## src/rtl/divider32_seq_pkg.sv

```systemverilog
// Shared ALU divider definitions: state encoding, iteration count, divide-by-zero quotient.
package divider32_seq_pkg;

    typedef enum logic [1:0] {
        IDLE = 2'd0,
        RUN  = 2'd1,
        FIX  = 2'd2
    } div_state_e;

    localparam int unsigned DIV_ITER = 32;
    localparam int unsigned CNT_W    = $clog2(DIV_ITER);

    localparam logic [31:0] DIV0_QUOTIENT = 32'hFFFFFFFF;

endpackage

```

## src/rtl/divider32_seq_subtractor32.sv

```systemverilog
// 32-bit ripple subtractor: difference = a - b - borrow_in, borrow_out set when the result wrapped.
module subtractor32 (
    input  logic [31:0] a,
    input  logic [31:0] b,
    input  logic        borrow_in,
    output logic [31:0] difference,
    output logic        borrow_out
);

    logic [32:0] sum;

    // a + ~b + ~borrow_in; a carry out of bit 31 means no borrow.
    assign sum        = {1'b0, a} + {1'b0, ~b} + {32'd0, ~borrow_in};
    assign difference = sum[31:0];
    assign borrow_out = ~sum[32];

endmodule

```

## src/rtl/divider32_seq.sv

```systemverilog
// Iterative 32-bit restoring divider, signed/unsigned DIV and REM, one quotient bit per cycle.
module divider32_seq
    import divider32_seq_pkg::*;
(
    input  logic        clock,
    input  logic        reset,
    input  logic        start,
    input  logic        isSigned,
    input  logic [31:0] dividend,
    input  logic [31:0] divisor,
    output logic        busy,
    output logic        done,
    output logic [31:0] quotient,
    output logic [31:0] remainder,
    output logic        divByZero
);

    div_state_e       state_q, state_d;
    logic [CNT_W-1:0] cnt_q;
    logic [31:0]      p_q, q_q, d_q;
    logic             q_neg_q, r_neg_q, dz_q;
    logic [31:0]      quotient_q, remainder_q;
    logic             div_by_zero_q, done_q;

    logic [31:0] pshift;
    logic        carry;
    logic [31:0] run_a, run_b, run_diff;
    logic        run_borrow;
    logic [31:0] neg_b, neg_diff;
    logic        neg_borrow;
    logic        accept;
    logic        dz_in;
    logic [31:0] mag_dividend, mag_divisor;

    assign pshift = {p_q[30:0], q_q[31]};
    assign carry  = p_q[31];

    // The RUN subtractor is otherwise idle, so it also negates the dividend at load and P in FIX.
    always_comb begin
        run_a = '0;
        run_b = dividend;
        unique case (state_q)
            RUN: begin
                run_a = pshift;
                run_b = d_q;
            end
            FIX:     run_b = p_q;
            default: run_b = dividend;
        endcase
    end

    assign neg_b = (state_q == FIX) ? q_q : divisor;

    subtractor32 u_sub_run (
        .a          (run_a),
        .b          (run_b),
        .borrow_in  (1'b0),
        .difference (run_diff),
        .borrow_out (run_borrow)
    );

    subtractor32 u_sub_neg (
        .a          (32'd0),
        .b          (neg_b),
        .borrow_in  (1'b0),
        .difference (neg_diff),
        .borrow_out (neg_borrow)
    );

    assign accept       = carry | ~run_borrow;
    // 0 - divisor borrows exactly when the divisor is non-zero.
    assign dz_in        = ~neg_borrow;
    assign mag_dividend = (isSigned & dividend[31]) ? run_diff : dividend;
    assign mag_divisor  = (isSigned & divisor[31]) ? neg_diff : divisor;

    always_ff @(posedge clock or posedge reset) begin
        if (reset) begin
            state_q <= IDLE;
        end else begin
            state_q <= state_d;
        end
    end

    always_comb begin
        state_d = state_q;
        unique case (state_q)
            IDLE: begin
                if (start) begin
                    state_d = dz_in ? FIX : RUN;
                end
            end
            RUN: begin
                if (cnt_q == '0) begin
                    state_d = FIX;
                end
            end
            FIX:     state_d = IDLE;
            default: state_d = IDLE;
        endcase
    end

    always_ff @(posedge clock or posedge reset) begin
        if (reset) begin
            cnt_q         <= '0;
            p_q           <= '0;
            q_q           <= '0;
            d_q           <= '0;
            q_neg_q       <= 1'b0;
            r_neg_q       <= 1'b0;
            dz_q          <= 1'b0;
            quotient_q    <= '0;
            remainder_q   <= '0;
            div_by_zero_q <= 1'b0;
            done_q        <= 1'b0;
        end else begin
            done_q <= 1'b0;
            unique case (state_q)
                IDLE: begin
                    if (start) begin
                        cnt_q   <= CNT_W'(DIV_ITER - 1);
                        p_q     <= '0;
                        d_q     <= mag_divisor;
                        // On divide by zero Q carries the raw dividend through to the remainder.
                        q_q     <= dz_in ? dividend : mag_dividend;
                        q_neg_q <= isSigned & (dividend[31] ^ divisor[31]);
                        r_neg_q <= isSigned & dividend[31];
                        dz_q    <= dz_in;
                    end
                end
                RUN: begin
                    if (cnt_q != '0) begin
                        cnt_q <= cnt_q - 1'b1;
                    end
                    p_q <= accept ? run_diff : pshift;
                    q_q <= {q_q[30:0], accept};
                end
                FIX: begin
                    if (dz_q) begin
                        quotient_q  <= DIV0_QUOTIENT;
                        remainder_q <= q_q;
                    end else begin
                        quotient_q  <= q_neg_q ? neg_diff : q_q;
                        remainder_q <= r_neg_q ? run_diff : p_q;
                    end
                    div_by_zero_q <= dz_q;
                    done_q        <= 1'b1;
                end
                default: ;
            endcase
        end
    end

    assign busy      = (state_q != IDLE);
    assign done      = done_q;
    assign quotient  = quotient_q;
    assign remainder = remainder_q;
    assign divByZero = div_by_zero_q;

endmodule

```

## config.mk

```make
export PLATFORM = ihp-sg13g2
export DESIGN_NAME = divider32_seq
export DESIGN_NICKNAME = d
export VERILOG_FILES = /design/src/rtl/divider32_seq_pkg.sv /design/src/rtl/divider32_seq_subtractor32.sv /design/src/rtl/divider32_seq.sv
export SDC_FILE = /design/constraint.sdc
export NUM_CORES = 1
export LEC_CHECK = 0
export BUFFER_PORTS_ARGS = -buffer_cell sg13g2_buf_2
export CORE_MARGIN = 25
export CORE_UTILIZATION = 50
export DETAILED_ROUTE_END_ITERATION = 16
export HOLD_SLACK_MARGIN = 0.03
export MAX_ROUTING_LAYER = Metal4
export PLACE_DENSITY = 0.69
export SETUP_SLACK_MARGIN = 0.05
export SLEW_MARGIN = 25
export SYNTH_ARGS = -nofsm -noshare
export SYNTH_HDL_FRONTEND = slang
export SYNTH_SLANG_ARGS = --single-unit
export TNS_END_PERCENT = 5
```

## constraint.sdc

```tcl
create_clock -name clock -period 5.5 [get_ports clock]
set_clock_uncertainty 0.1 [all_clocks]
set_input_delay 1.1 -clock clock [delete_from_list [all_inputs] [get_ports clock]]
set_output_delay 1.1 -clock clock [all_outputs]
set_load 0.03 [all_outputs]
```

==> impl_results.md, run 1 <==
- Final #Nets: between 2000 and 2500
- Switching fraction of total power: roughly 40%
- Post-DR vias/cell: around 7
- Crit path to: q_q[7]
- GRT Util Overall: 14.90%
- Number of synthesized register bits: between 150 and 200
- Initial core utilization: between 50 and 60%
- Post-Synthesis Cells: about 1900
- MaxCap Viol Count: 0
- Netlist cell types: 40
- Combinational power share: about 45%
- Cells after DPL: just under 2000
- WP buf/inv: 6
- Max-fanout violation count: 1
- Most common cell after layout, fill and taps aside: o21ai_1
- Clock Sinks: roughly 170
- Failing checks: fanout limit
- Router iterations before antenna repair: 5
- Critical path peak fanout: 8
- Worst-Skew Late Latency: 390 ps
- Antenna violations before repair: 0
- Worst Path Required: between 5000 and 6000 ps
- Max incr delay on CP: roughly 430 ps
- Clk Tree Root Cell: buf_8
- Post-synthesis sequential area ratio: roughly a third
- CP Capture Type: flip-flop
- Vias in the first global route: 13596
- Final setup viols: 0
- Run status: complete, but fails checks
- Finished Core Util: a little over half
- Slew headroom: approximately 80%
- RR Startpoint: state_q[1]
- Share of layout cells above drive strength 1: between 10% and 20%
- Post-Syn Area per Cell: between 10 and 15 um2
- Most frequent cells in the layout: o21ai_1 (244), a21oi_1 (182), buf_1 (180), nor2_1 (175), nand2_1 (173)
- Placed Area: between 20000 and 30000 um2
- Layout fillers: between 2000 and 3000
- Critical path depth: 18
- Total congestion overflow: 0
- CP delay by family, top: simple AND/OR/NAND/NOR gates
- DP Wirelength: between 50000 and 60000 um
- Crit start category: flip-flop
- Sequential fraction of design power: 37.6%
- Hold violation count in the final report: 0
- R2r worst-path depth: 18
- Post-CTS resize count: 0
- Worst Hold Class: flip-flop to flip-flop
- Max Slew Vio Count: 0
- Die Area: 76060 um2
- Final TNS setup: 0 ps
- Detailed Route Iter0 Violations: 1045
- Worst-margin pin slew: between 400 and 500 ps
- CP max stage cell: nand4_1
- Largest net degree at the start of global routing: 17
- Critical path cell sequence: nand2b_1 -> buf_1 -> buf_1 -> buf_1 -> mux2_1 -> nor3_2 -> and4_1 -> nand4_1 -> nor2_2 -> o21ai_1 -> or2_1 -> nand2b_1 -> buf_1 -> buf_1 -> buf_1 -> nor2_1 -> a21oi_1 -> o21ai_1
- RSZ-0062 raised after global routing: no
- H-Tree Level Count: 5
- Fmax: between 200 and 250 MHz
- Tmin final: ~4200 ps
- Worst-path clk slew: around 30 ps
- CP Launch Point: state_q[1]
- Layout area overhead: 6.370%
- Pwr/cell area: approximately 280 nW/um2
- CORE AREA: between 50000 and 60000 um2
- Switching pwr: approximately 3000 uW
- FF-to-FF setup slack: approximately 1300 ps
- # diodes: 0
- Postcts setup bufs: 0
- Maximum VDD drop: ~4400 uV
- Syn_nets: between 1500 and 2000
- Final instance area: 27120 um2
- Cell mode on critical path: buf_1
- Post-route clock period utilization: roughly 76%
- First-pass GRT wire length: approximately 97000 um
- Number of well taps: 0
- Final non-filler cell total: roughly 2000
- I/O pin total: between 100 and 150
- Worst Setup Path Type: flip-flop to flip-flop
- GP Congestion: between 0.6 and 0.7
- Overall routed net length: around 64000 um
- Internal power: about 4600 uW
- Yosys warnings: 1
- Detail Route Antenna Nets: 0
- Ys flop type: dfrbpq_1
- TritonCTS Buffers: 49
- Post-Syn Area: roughly 25000 um2
- Drt drc: 0
- Clock Path Buffers: 3
- WL/cell: between 30 and 40 um
- CTS tree: done
- Clock share of power: 17.4%
- Final Power: around 7600 uW
- Row count: 59
- CP arrival: between 4000 and 5000 ps
- CTS Hold Bufs: 0
- Via count: roughly 14000
- Pleak: roughly 1.6 uW
- R2R Path End: q_q[7]
- Number of port buffers: 134
- Die Y: between 200 and 300 um
- Die Width: roughly 280 um
==> worst min-delay path by stage <==
stage | start | end | cells after the start
detailed placement | remainder[6] | remainder[6] | 2
global placement | remainder[25] | remainder[25] | 2
global route | remainder[12] | remainder[12] | 2
finish | remainder[12] | remainder[12] | 2
CTS | remainder[15] | remainder[15] | 2
floorplan | d_q[24] | d_q[24] | 2
==> registers in the layout, indices dropped and copies added (netlist names) <==
| signal | cells |
|---|---|
| d_q | 32 |
| p_q | 32 |
| q_q | 32 |
| quotient | 32 |
| remainder | 32 |
| cnt_q | 5 |
| state_q | 2 |
| divByZero | 1 |
| done | 1 |
| dz_q | 1 |
| q_neg_q | 1 |
| r_neg_q | 1 |
==> metal layers <==
| metal | track usage (%) | wire [um] | up-vias |
|---|---|---|---|
| Metal3 | 16.73 | 28130 | 675 |
| Metal4 | 0.3984 | 4369 | 0 |
| Metal5 | - | 0 | - |
| Metal1 | - | - | 6848 |
| Metal2 | 27.08 | 31700 | 6625 |
==> through the flow <==
stage	hold WS (ps)	setup WS (ps)
floorplan	162.1	1169
global placement	173.4	1406
detailed placement	176.3	1289
CTS	184.0	1431
global route	198.6	1019
finish	179.0	1310
==> logic make-up (layout without fill, tap and decap cells) <==
family | after synthesis | after routing | share of synthesized area [%]
flops | 172 | 172 | 33.06
simple gates | 623 | 623 | 20.44
compound gates | 582 | 582 | 22.47
xor+xnor | 99 | 99 | 5.638
mux | 90 | 90 | 6.421
buf+inv | 344 | 478 | 11.97
==> tightest hold or removal path: cells and delay by family, from the launching register on <==
| kind | cells | cell delay, ps |
|---|---|---|
| flops | 1 | 170 |
| simple gates | 1 | 40 |
| compound gates | 1 | 40 |
==> synthesized netlist by cell type, types with 20 or more instances <==
cell type,n,share of area [%]
a22oi_1,94,4.0
buf_1,172,4.9
nor2b_1,34,1.2
o21ai_1,244,8.7
inv_1,100,2.1
xnor2_1,65,3.7
nor3_1,50,1.8
buf_2,28,1.0
nand2_1,173,4.9
nand3_1,26,0.93
nand2b_1,55,2.0
nor2_1,175,5.0
or2_1,20,0.71
mux2_1,88,6.3
xor2_1,34,1.9
a221oi_1,25,1.4
a21oi_1,182,6.5
dfrbpq_1,172,33
a21o_1,32,1.6
and2_1,32,1.1
==> power groups by stage <==
stage                     sequential, uW  combinational, uW  clock [uW]
final                               2840               3410        1320
after CTS                           2840               3370        1320
after global routing                2890               3730        1370
after detailed placement            2850               3340           0
after global placement              2840               3300           0
after floorplan                     2740               2690           0
==> cell type report <==
type	instances	area (um2)	share of cell area (%)
clock buffers	49	1504	5.547
clock inverters	12	65.32	0.2409
inverters	103	584.2	2.155
multi-input cells	1394	14010	51.68
flip-flops and latches	172	8426	31.07
repair buffers	314	2522	9.301
Note: power is estimated with default switching activity, not from simulation.
==> run 2: changes to the inputs <==
Clock period 5.5 ns to 3.9 ns, I/O delays scaled along.
==> impl_results.md, run 2 (synthesis results as in run 1) <==
- Number of well taps: 0
- Footprint of the multi-input gates: roughly 14000 um2
- Max incr delay on CP: roughly 450 ps
- Worst Path Required: 4030 ps
- Layout area overhead: 6.776%
- Min-Delay Endpoint: remainder[6]
- Clk Tree Root Cell: buf_8
- Post-DR vias/cell: between 6 and 7
- FF/Latch Area: roughly 8400 um2
- Detailed Route Iter0 Violations: between 900 and 1000
- CP max stage cell: nor2b_1
- Clock Path Buffers: 3
- H-Tree Level Count: 5
- MaxCap Viol Count: 0
- WL/cell: roughly 32 um
- Worst-margin pin slew: 482.9 ps
- GRT Util Overall: 14.97%
- GP Congestion: roughly 0.67
- CP Capture Type: flip-flop
- Final WS setup: 397.4 ps
- Clock Sinks: 172
- Maximum VDD drop: roughly 5200 uV
- TritonCTS Buffers: 49
- Hold violation count in the final report: 0
- Pleak: 1.568 uW
- Hold_sp: remainder[6]
- Overall routed net length: approximately 65000 um
- CP arrival: approximately 3600 ps
- R2R Path End: q_q[29]
- Initial core utilization: 50.78%
- Die Y: ~280 um
- Most common cell after layout, fill and taps aside: o21ai_1
- Total congestion overflow: 0
- Slew headroom: a little over 80%
- Final TNS setup: 0 ps
- Detail Route Antenna Nets: 0
- Die Area: 76060 um2
- Worst-Skew Late Latency: about 380 ps
- Max-fanout violation count: 1
- Number of port buffers: 134
- Most frequent cells in the layout: o21ai_1 (244), buf_1 (189), a21oi_1 (182), nor2_1 (175), nand2_1 (173)
- CTS tree: done
- Max Slew Vio Count: 0
- Pwr/cell area: a little under 400 nW/um2
- Crit start category: flip-flop
- I/O pin total: roughly 140
- Vias in the first global route: roughly 14000
- RR Startpoint: state_q[0]
- Cell mode on critical path: a22oi_1
- Worst-path clk slew: 30 ps
- Worst Hold Class: flip-flop to flip-flop
- R2r worst-path depth: 16
- Run status: complete, but fails checks
- Post-CTS resize count: 0
- Critical path peak fanout: 8
- Router iterations before antenna repair: 5
- Final non-filler cell total: roughly 2100
- Final #Nets: 2115
- Postcts setup bufs: 0
- Dpl ws: between 200 and 250 ps
- CTS Hold Bufs: 0
- Worst Hold Path Cells: 2
- Post-route clock period utilization: between 80% and 90%
- Critical path cell sequence: nor2b_1 -> buf_2 -> buf_1 -> nand2_1 -> a22oi_1 -> nand2_2 -> or4_1 -> a21o_1 -> a221oi_1 -> a22oi_1 -> a21oi_1 -> buf_1 -> xnor2_1 -> a21oi_1 -> a22oi_1 -> o21ai_1
- RSZ-0062 raised after global routing: no
- Largest net degree at the start of global routing: 17
- Cells after DPL: 1996
- CP delay by family, top: compound AO/OA/AOI/OAI gates
- Share of layout cells above drive strength 1: 10.26%
- First-pass GRT wire length: roughly 97000 um
- # diodes: 0
- Worst Setup Path Type: flip-flop to flip-flop
- Tmin final: 3503 ps
- Drt drc: 0
- Row count: 59
- Antenna violations before repair: 0
- Die Width: between 200 and 300 um
- Fmax: around 290 MHz
- WP buf/inv: 3
- CORE AREA: 50210 um2
- Via count: 14145
- Failing checks: fanout limit
- Final setup viols: 0
- Layout fillers: about 3000
- FF-to-FF setup slack: 400 ps
- DP Wirelength: 52100 um
run 2: cell count changes in the layout (fill, tap and decap cells not counted):
cell   previous run  this run
buf_1           180       189
buf_2           134       138
inv_1           112       111
inv_2             0         1
run 2: power breakdown:
part | total (uW) | internal [uW] | switching, uW
combinational | 4830 | 1800 | 3040
clock | 1860 | 1230 | 631
sequential | 4000 | 3430 | 569
total | 10700 | 6450 | 4240
run 2: worst max path at each step:
| stage | end | depth (start not counted) | slack [ps] | from |
|---|---|---|---|---|
| detailed placement | p_q[16] | 15 | 250 | dividend[0] |
| floorplan | p_q[19] | 18 | 900 | dividend[0] |
| global route | q_q[29] | 16 | 120 | state_q[0] |
| CTS | p_q[16] | 17 | 470 | state_q[1] |
| finish | q_q[29] | 16 | 400 | state_q[0] |
| global placement | p_q[18] | 15 | 410 | dividend[0] |
run 2: layout make-up:
cell class	instances	area share, %
clock buffers	49	5.526
clock inverters	12	0.2400
inverters	103	2.153
multi-input cells	1394	51.49
flip-flops and latches	172	30.96
repair buffers	327	9.639
run 2: worst register-to-register path, stage by stage (launching register included):
cell and delay, ps:
dfrbpq_1 250, nor2b_1 450, buf_2 260, buf_1 130
nand2_1 90, a22oi_1 160, nand2_2 90, or4_1 220
a21o_1 150, a221oi_1 430, a22oi_1 260, a21oi_1 150
buf_1 170, xnor2_1 120, a21oi_1 120, a22oi_1 90
o21ai_1 130
run 2: routing by layer:
layer	up-vias	GRT usage, %	routed length [um]
Metal3	635	16.96	28470
Metal4	0	0.9314	4627
Metal5	-	-	0
Metal1	6865	-	-
Metal2	6645	26.49	31770
run 2: per-stage QoR:
| step | util, % | area, um2 | hold WS, ps | total power (uW) |
|---|---|---|---|---|
| after floorplan | - | 25490 | 162.1 | 7654 |
| after global placement | 51.09 | 25650 | 171.4 | 8668 |
| after detailed placement | 51.09 | 25650 | 176.2 | 8750 |
| after CTS | 54.22 | 27220 | 183.6 | 10630 |
| after global routing | 54.22 | 27220 | 198.0 | 11270 |
| final | 54.22 | 27220 | 179.2 | 10690 |
==> run 3: changes to the inputs <==
Settings changed: CTS_BUF_LIST from default to sg13g2_buf_2, RECOVER_POWER from default to 25, REMOVE_ABC_BUFFERS from default to 1.
==> impl_results.md, run 3 (synthesis results as in run 1) <==
- Run status: complete, but fails checks
- Failing checks: fanout limit
- Worst-Skew Late Latency: approximately 480 ps
- Switching fraction of total power: a little over two fifths
- Row count: slightly below 60
- H-Tree Level Count: 5
- Clock Path Buffers: 3
- Tmin final: around 3600 ps
- Maximum VDD drop: about 12000 uV
- Total congestion overflow: 0
- Pleak: roughly 1.6 uW
- Die Width: between 200 and 300 um
- Max-fanout violation count: 1
- TritonCTS Buffers: 49
- Overall routed net length: ~66000 um
- Number of well taps: 0
- Detail Route Antenna Nets: 0
- Via count: ~14000
- WL/cell: approximately 32 um
- Combinational power share: between 50% and 60%
- GP Congestion: 0.6668
- Slew headroom: approximately 73%
- Final TNS setup: 0 ps
- CORE AREA: approximately 50000 um2
- Die Area: 76060 um2
- Most frequent cells in the layout: o21ai_1 (244), buf_2 (189), buf_1 (183), a21oi_1 (182), nor2_1 (175)
- Postcts setup bufs: 0
- Drt drc: 0
- Die Y: between 200 and 300 um
- Critical path peak fanout: 8
- Final setup viols: 0
- Pwr/cell area: 362.8 nW/um2
- Crit start category: flip-flop
- Max Slew Vio Count: 0
- Hold violation count in the final report: 0
- Internal power: 5455 uW
- CP arrival: 3780 ps
- Worst Path Required: 4130 ps
- Post-route clock period utilization: 91.22%
- Largest net degree at the start of global routing: 17
- First-pass GRT wire length: around 99000 um
- Antenna violations before repair: 1
- Clock Sinks: between 150 and 200
- I/O pin total: around 140
- CTS tree: done
- GRT Util Overall: 15.30%
- MaxCap Viol Count: 0
- Fmax: about 280 MHz
- Most common cell after layout, fill and taps aside: o21ai_1
- CP Capture Type: flip-flop
- Dpl ws: between 300 and 400 ps
- Initial core utilization: 50.78%
- Post-DR vias/cell: a little under 7
- Worst-path clk slew: ~90 ps
- Share of layout cells above drive strength 1: a little over a tenth
- Clock share of power: 7.8%
- Worst-margin pin slew: about 690 ps
- Layout area overhead: 2.754%
- Sequential fraction of design power: about 41%
- Detailed Route Iter0 Violations: about 1200
- Worst Hold Class: flip-flop to flip-flop
- Router iterations before antenna repair: 5
- Vias in the first global route: about 14000
- RSZ-0062 raised after global routing: no
- Final #Nets: roughly 2100
- Clk Tree Root Cell: buf_2
- Final WS setup: between 300 and 400 ps
- Worst Setup Path Type: flip-flop to flip-flop
- Switching pwr: about 4000 uW
- DP Wirelength: just over 50000 um
- Number of port buffers: around 130
run 3: cell count changes in the layout (fill, tap and decap cells not counted), sizes merged:
cell / delta
buf: -1
antennanp: +1
run 3: path summary, 6_finish.rpt:
kind	startpoint	endpoint	slack (ps)	cells past startpoint
setup / recovery	state_q[1]	q_q[31]	340	14
hold / removal	remainder[7]	remainder[7]	190	2
max in group asynchronous	reset	remainder[26]	2100	6
setup reg to reg	state_q[1]	q_q[31]	340	14
min in group asynchronous	reset	remainder[18]	560	2
hold reg to reg	remainder[7]	remainder[7]	190	2
run 3: critical path, stage by stage, from the launching register on:
cell	delay [ps]
dfrbpq_1	320
buf_1	220
xnor2_1	440
a22oi_1	270
a22oi_1	200
nand2_2	90
or4_1	220
a21o_1	150
a221oi_1	340
a22oi_1	210
a21oi_1	270
nor2_1	100
a221oi_1	240
a21oi_1	150
a221oi_1	100
run 3: area by class of cell:
| cell class | count | area (um2) |
|---|---|---|
| diodes | 1 | 5.443 |
| clock buffers | 49 | 444.5 |
| clock inverters | 12 | 65.32 |
| fillers | 3025 | 24010 |
| inverters | 103 | 584.2 |
| multi-input cells | 1394 | 14020 |
| flip-flops and latches | 172 | 8426 |
| repair buffers | 326 | 2651 |
run 3: per-stage QoR:
| step | total power (uW) | instances | hold WS (ps) | util (%) | area, um2 |
|---|---|---|---|---|---|
| 2_1_floorplan | 7173 | 1669 | 162.1 | - | 23020 |
| 5_1_grt | 10080 | 2057 | 213.6 | 52.17 | 26190 |
| 3_5_place_dp | 8695 | 1995 | 175.1 | 51.14 | 25680 |
| 4_1_cts | 9408 | 2056 | 194.1 | 52.16 | 26190 |
| 6_report | 9502 | 2057 | 188.8 | 52.17 | 26190 |
| 3_3_place_gp | 8610 | 1995 | 172.9 | 51.14 | 25680 |
run 3: power groups by stage:
stage                     sequential [uW]  combinational, uW  clock, uW
after floorplan                      4160               3010          0
after global placement               3950               4660          0
after detailed placement             3970               4730          0
after CTS                            3920               4760        734
after global routing                 3990               5270        821
final                                3930               4830        741
run 3: metal layers:
metal	GRT usage, %	wire length, um
Metal2	26.23	31510
Metal3	18.33	30350
Metal4	0.5330	3803
Metal5	-	0
run 3: timing repair:
| action | 4_1_cts | 5_1_grt |
|---|---|---|
| hold buffers | 0 | 0 |
| gates resized for setup | 0 | 1 |
| endpoints found under the setup margin | 0 | 2 |
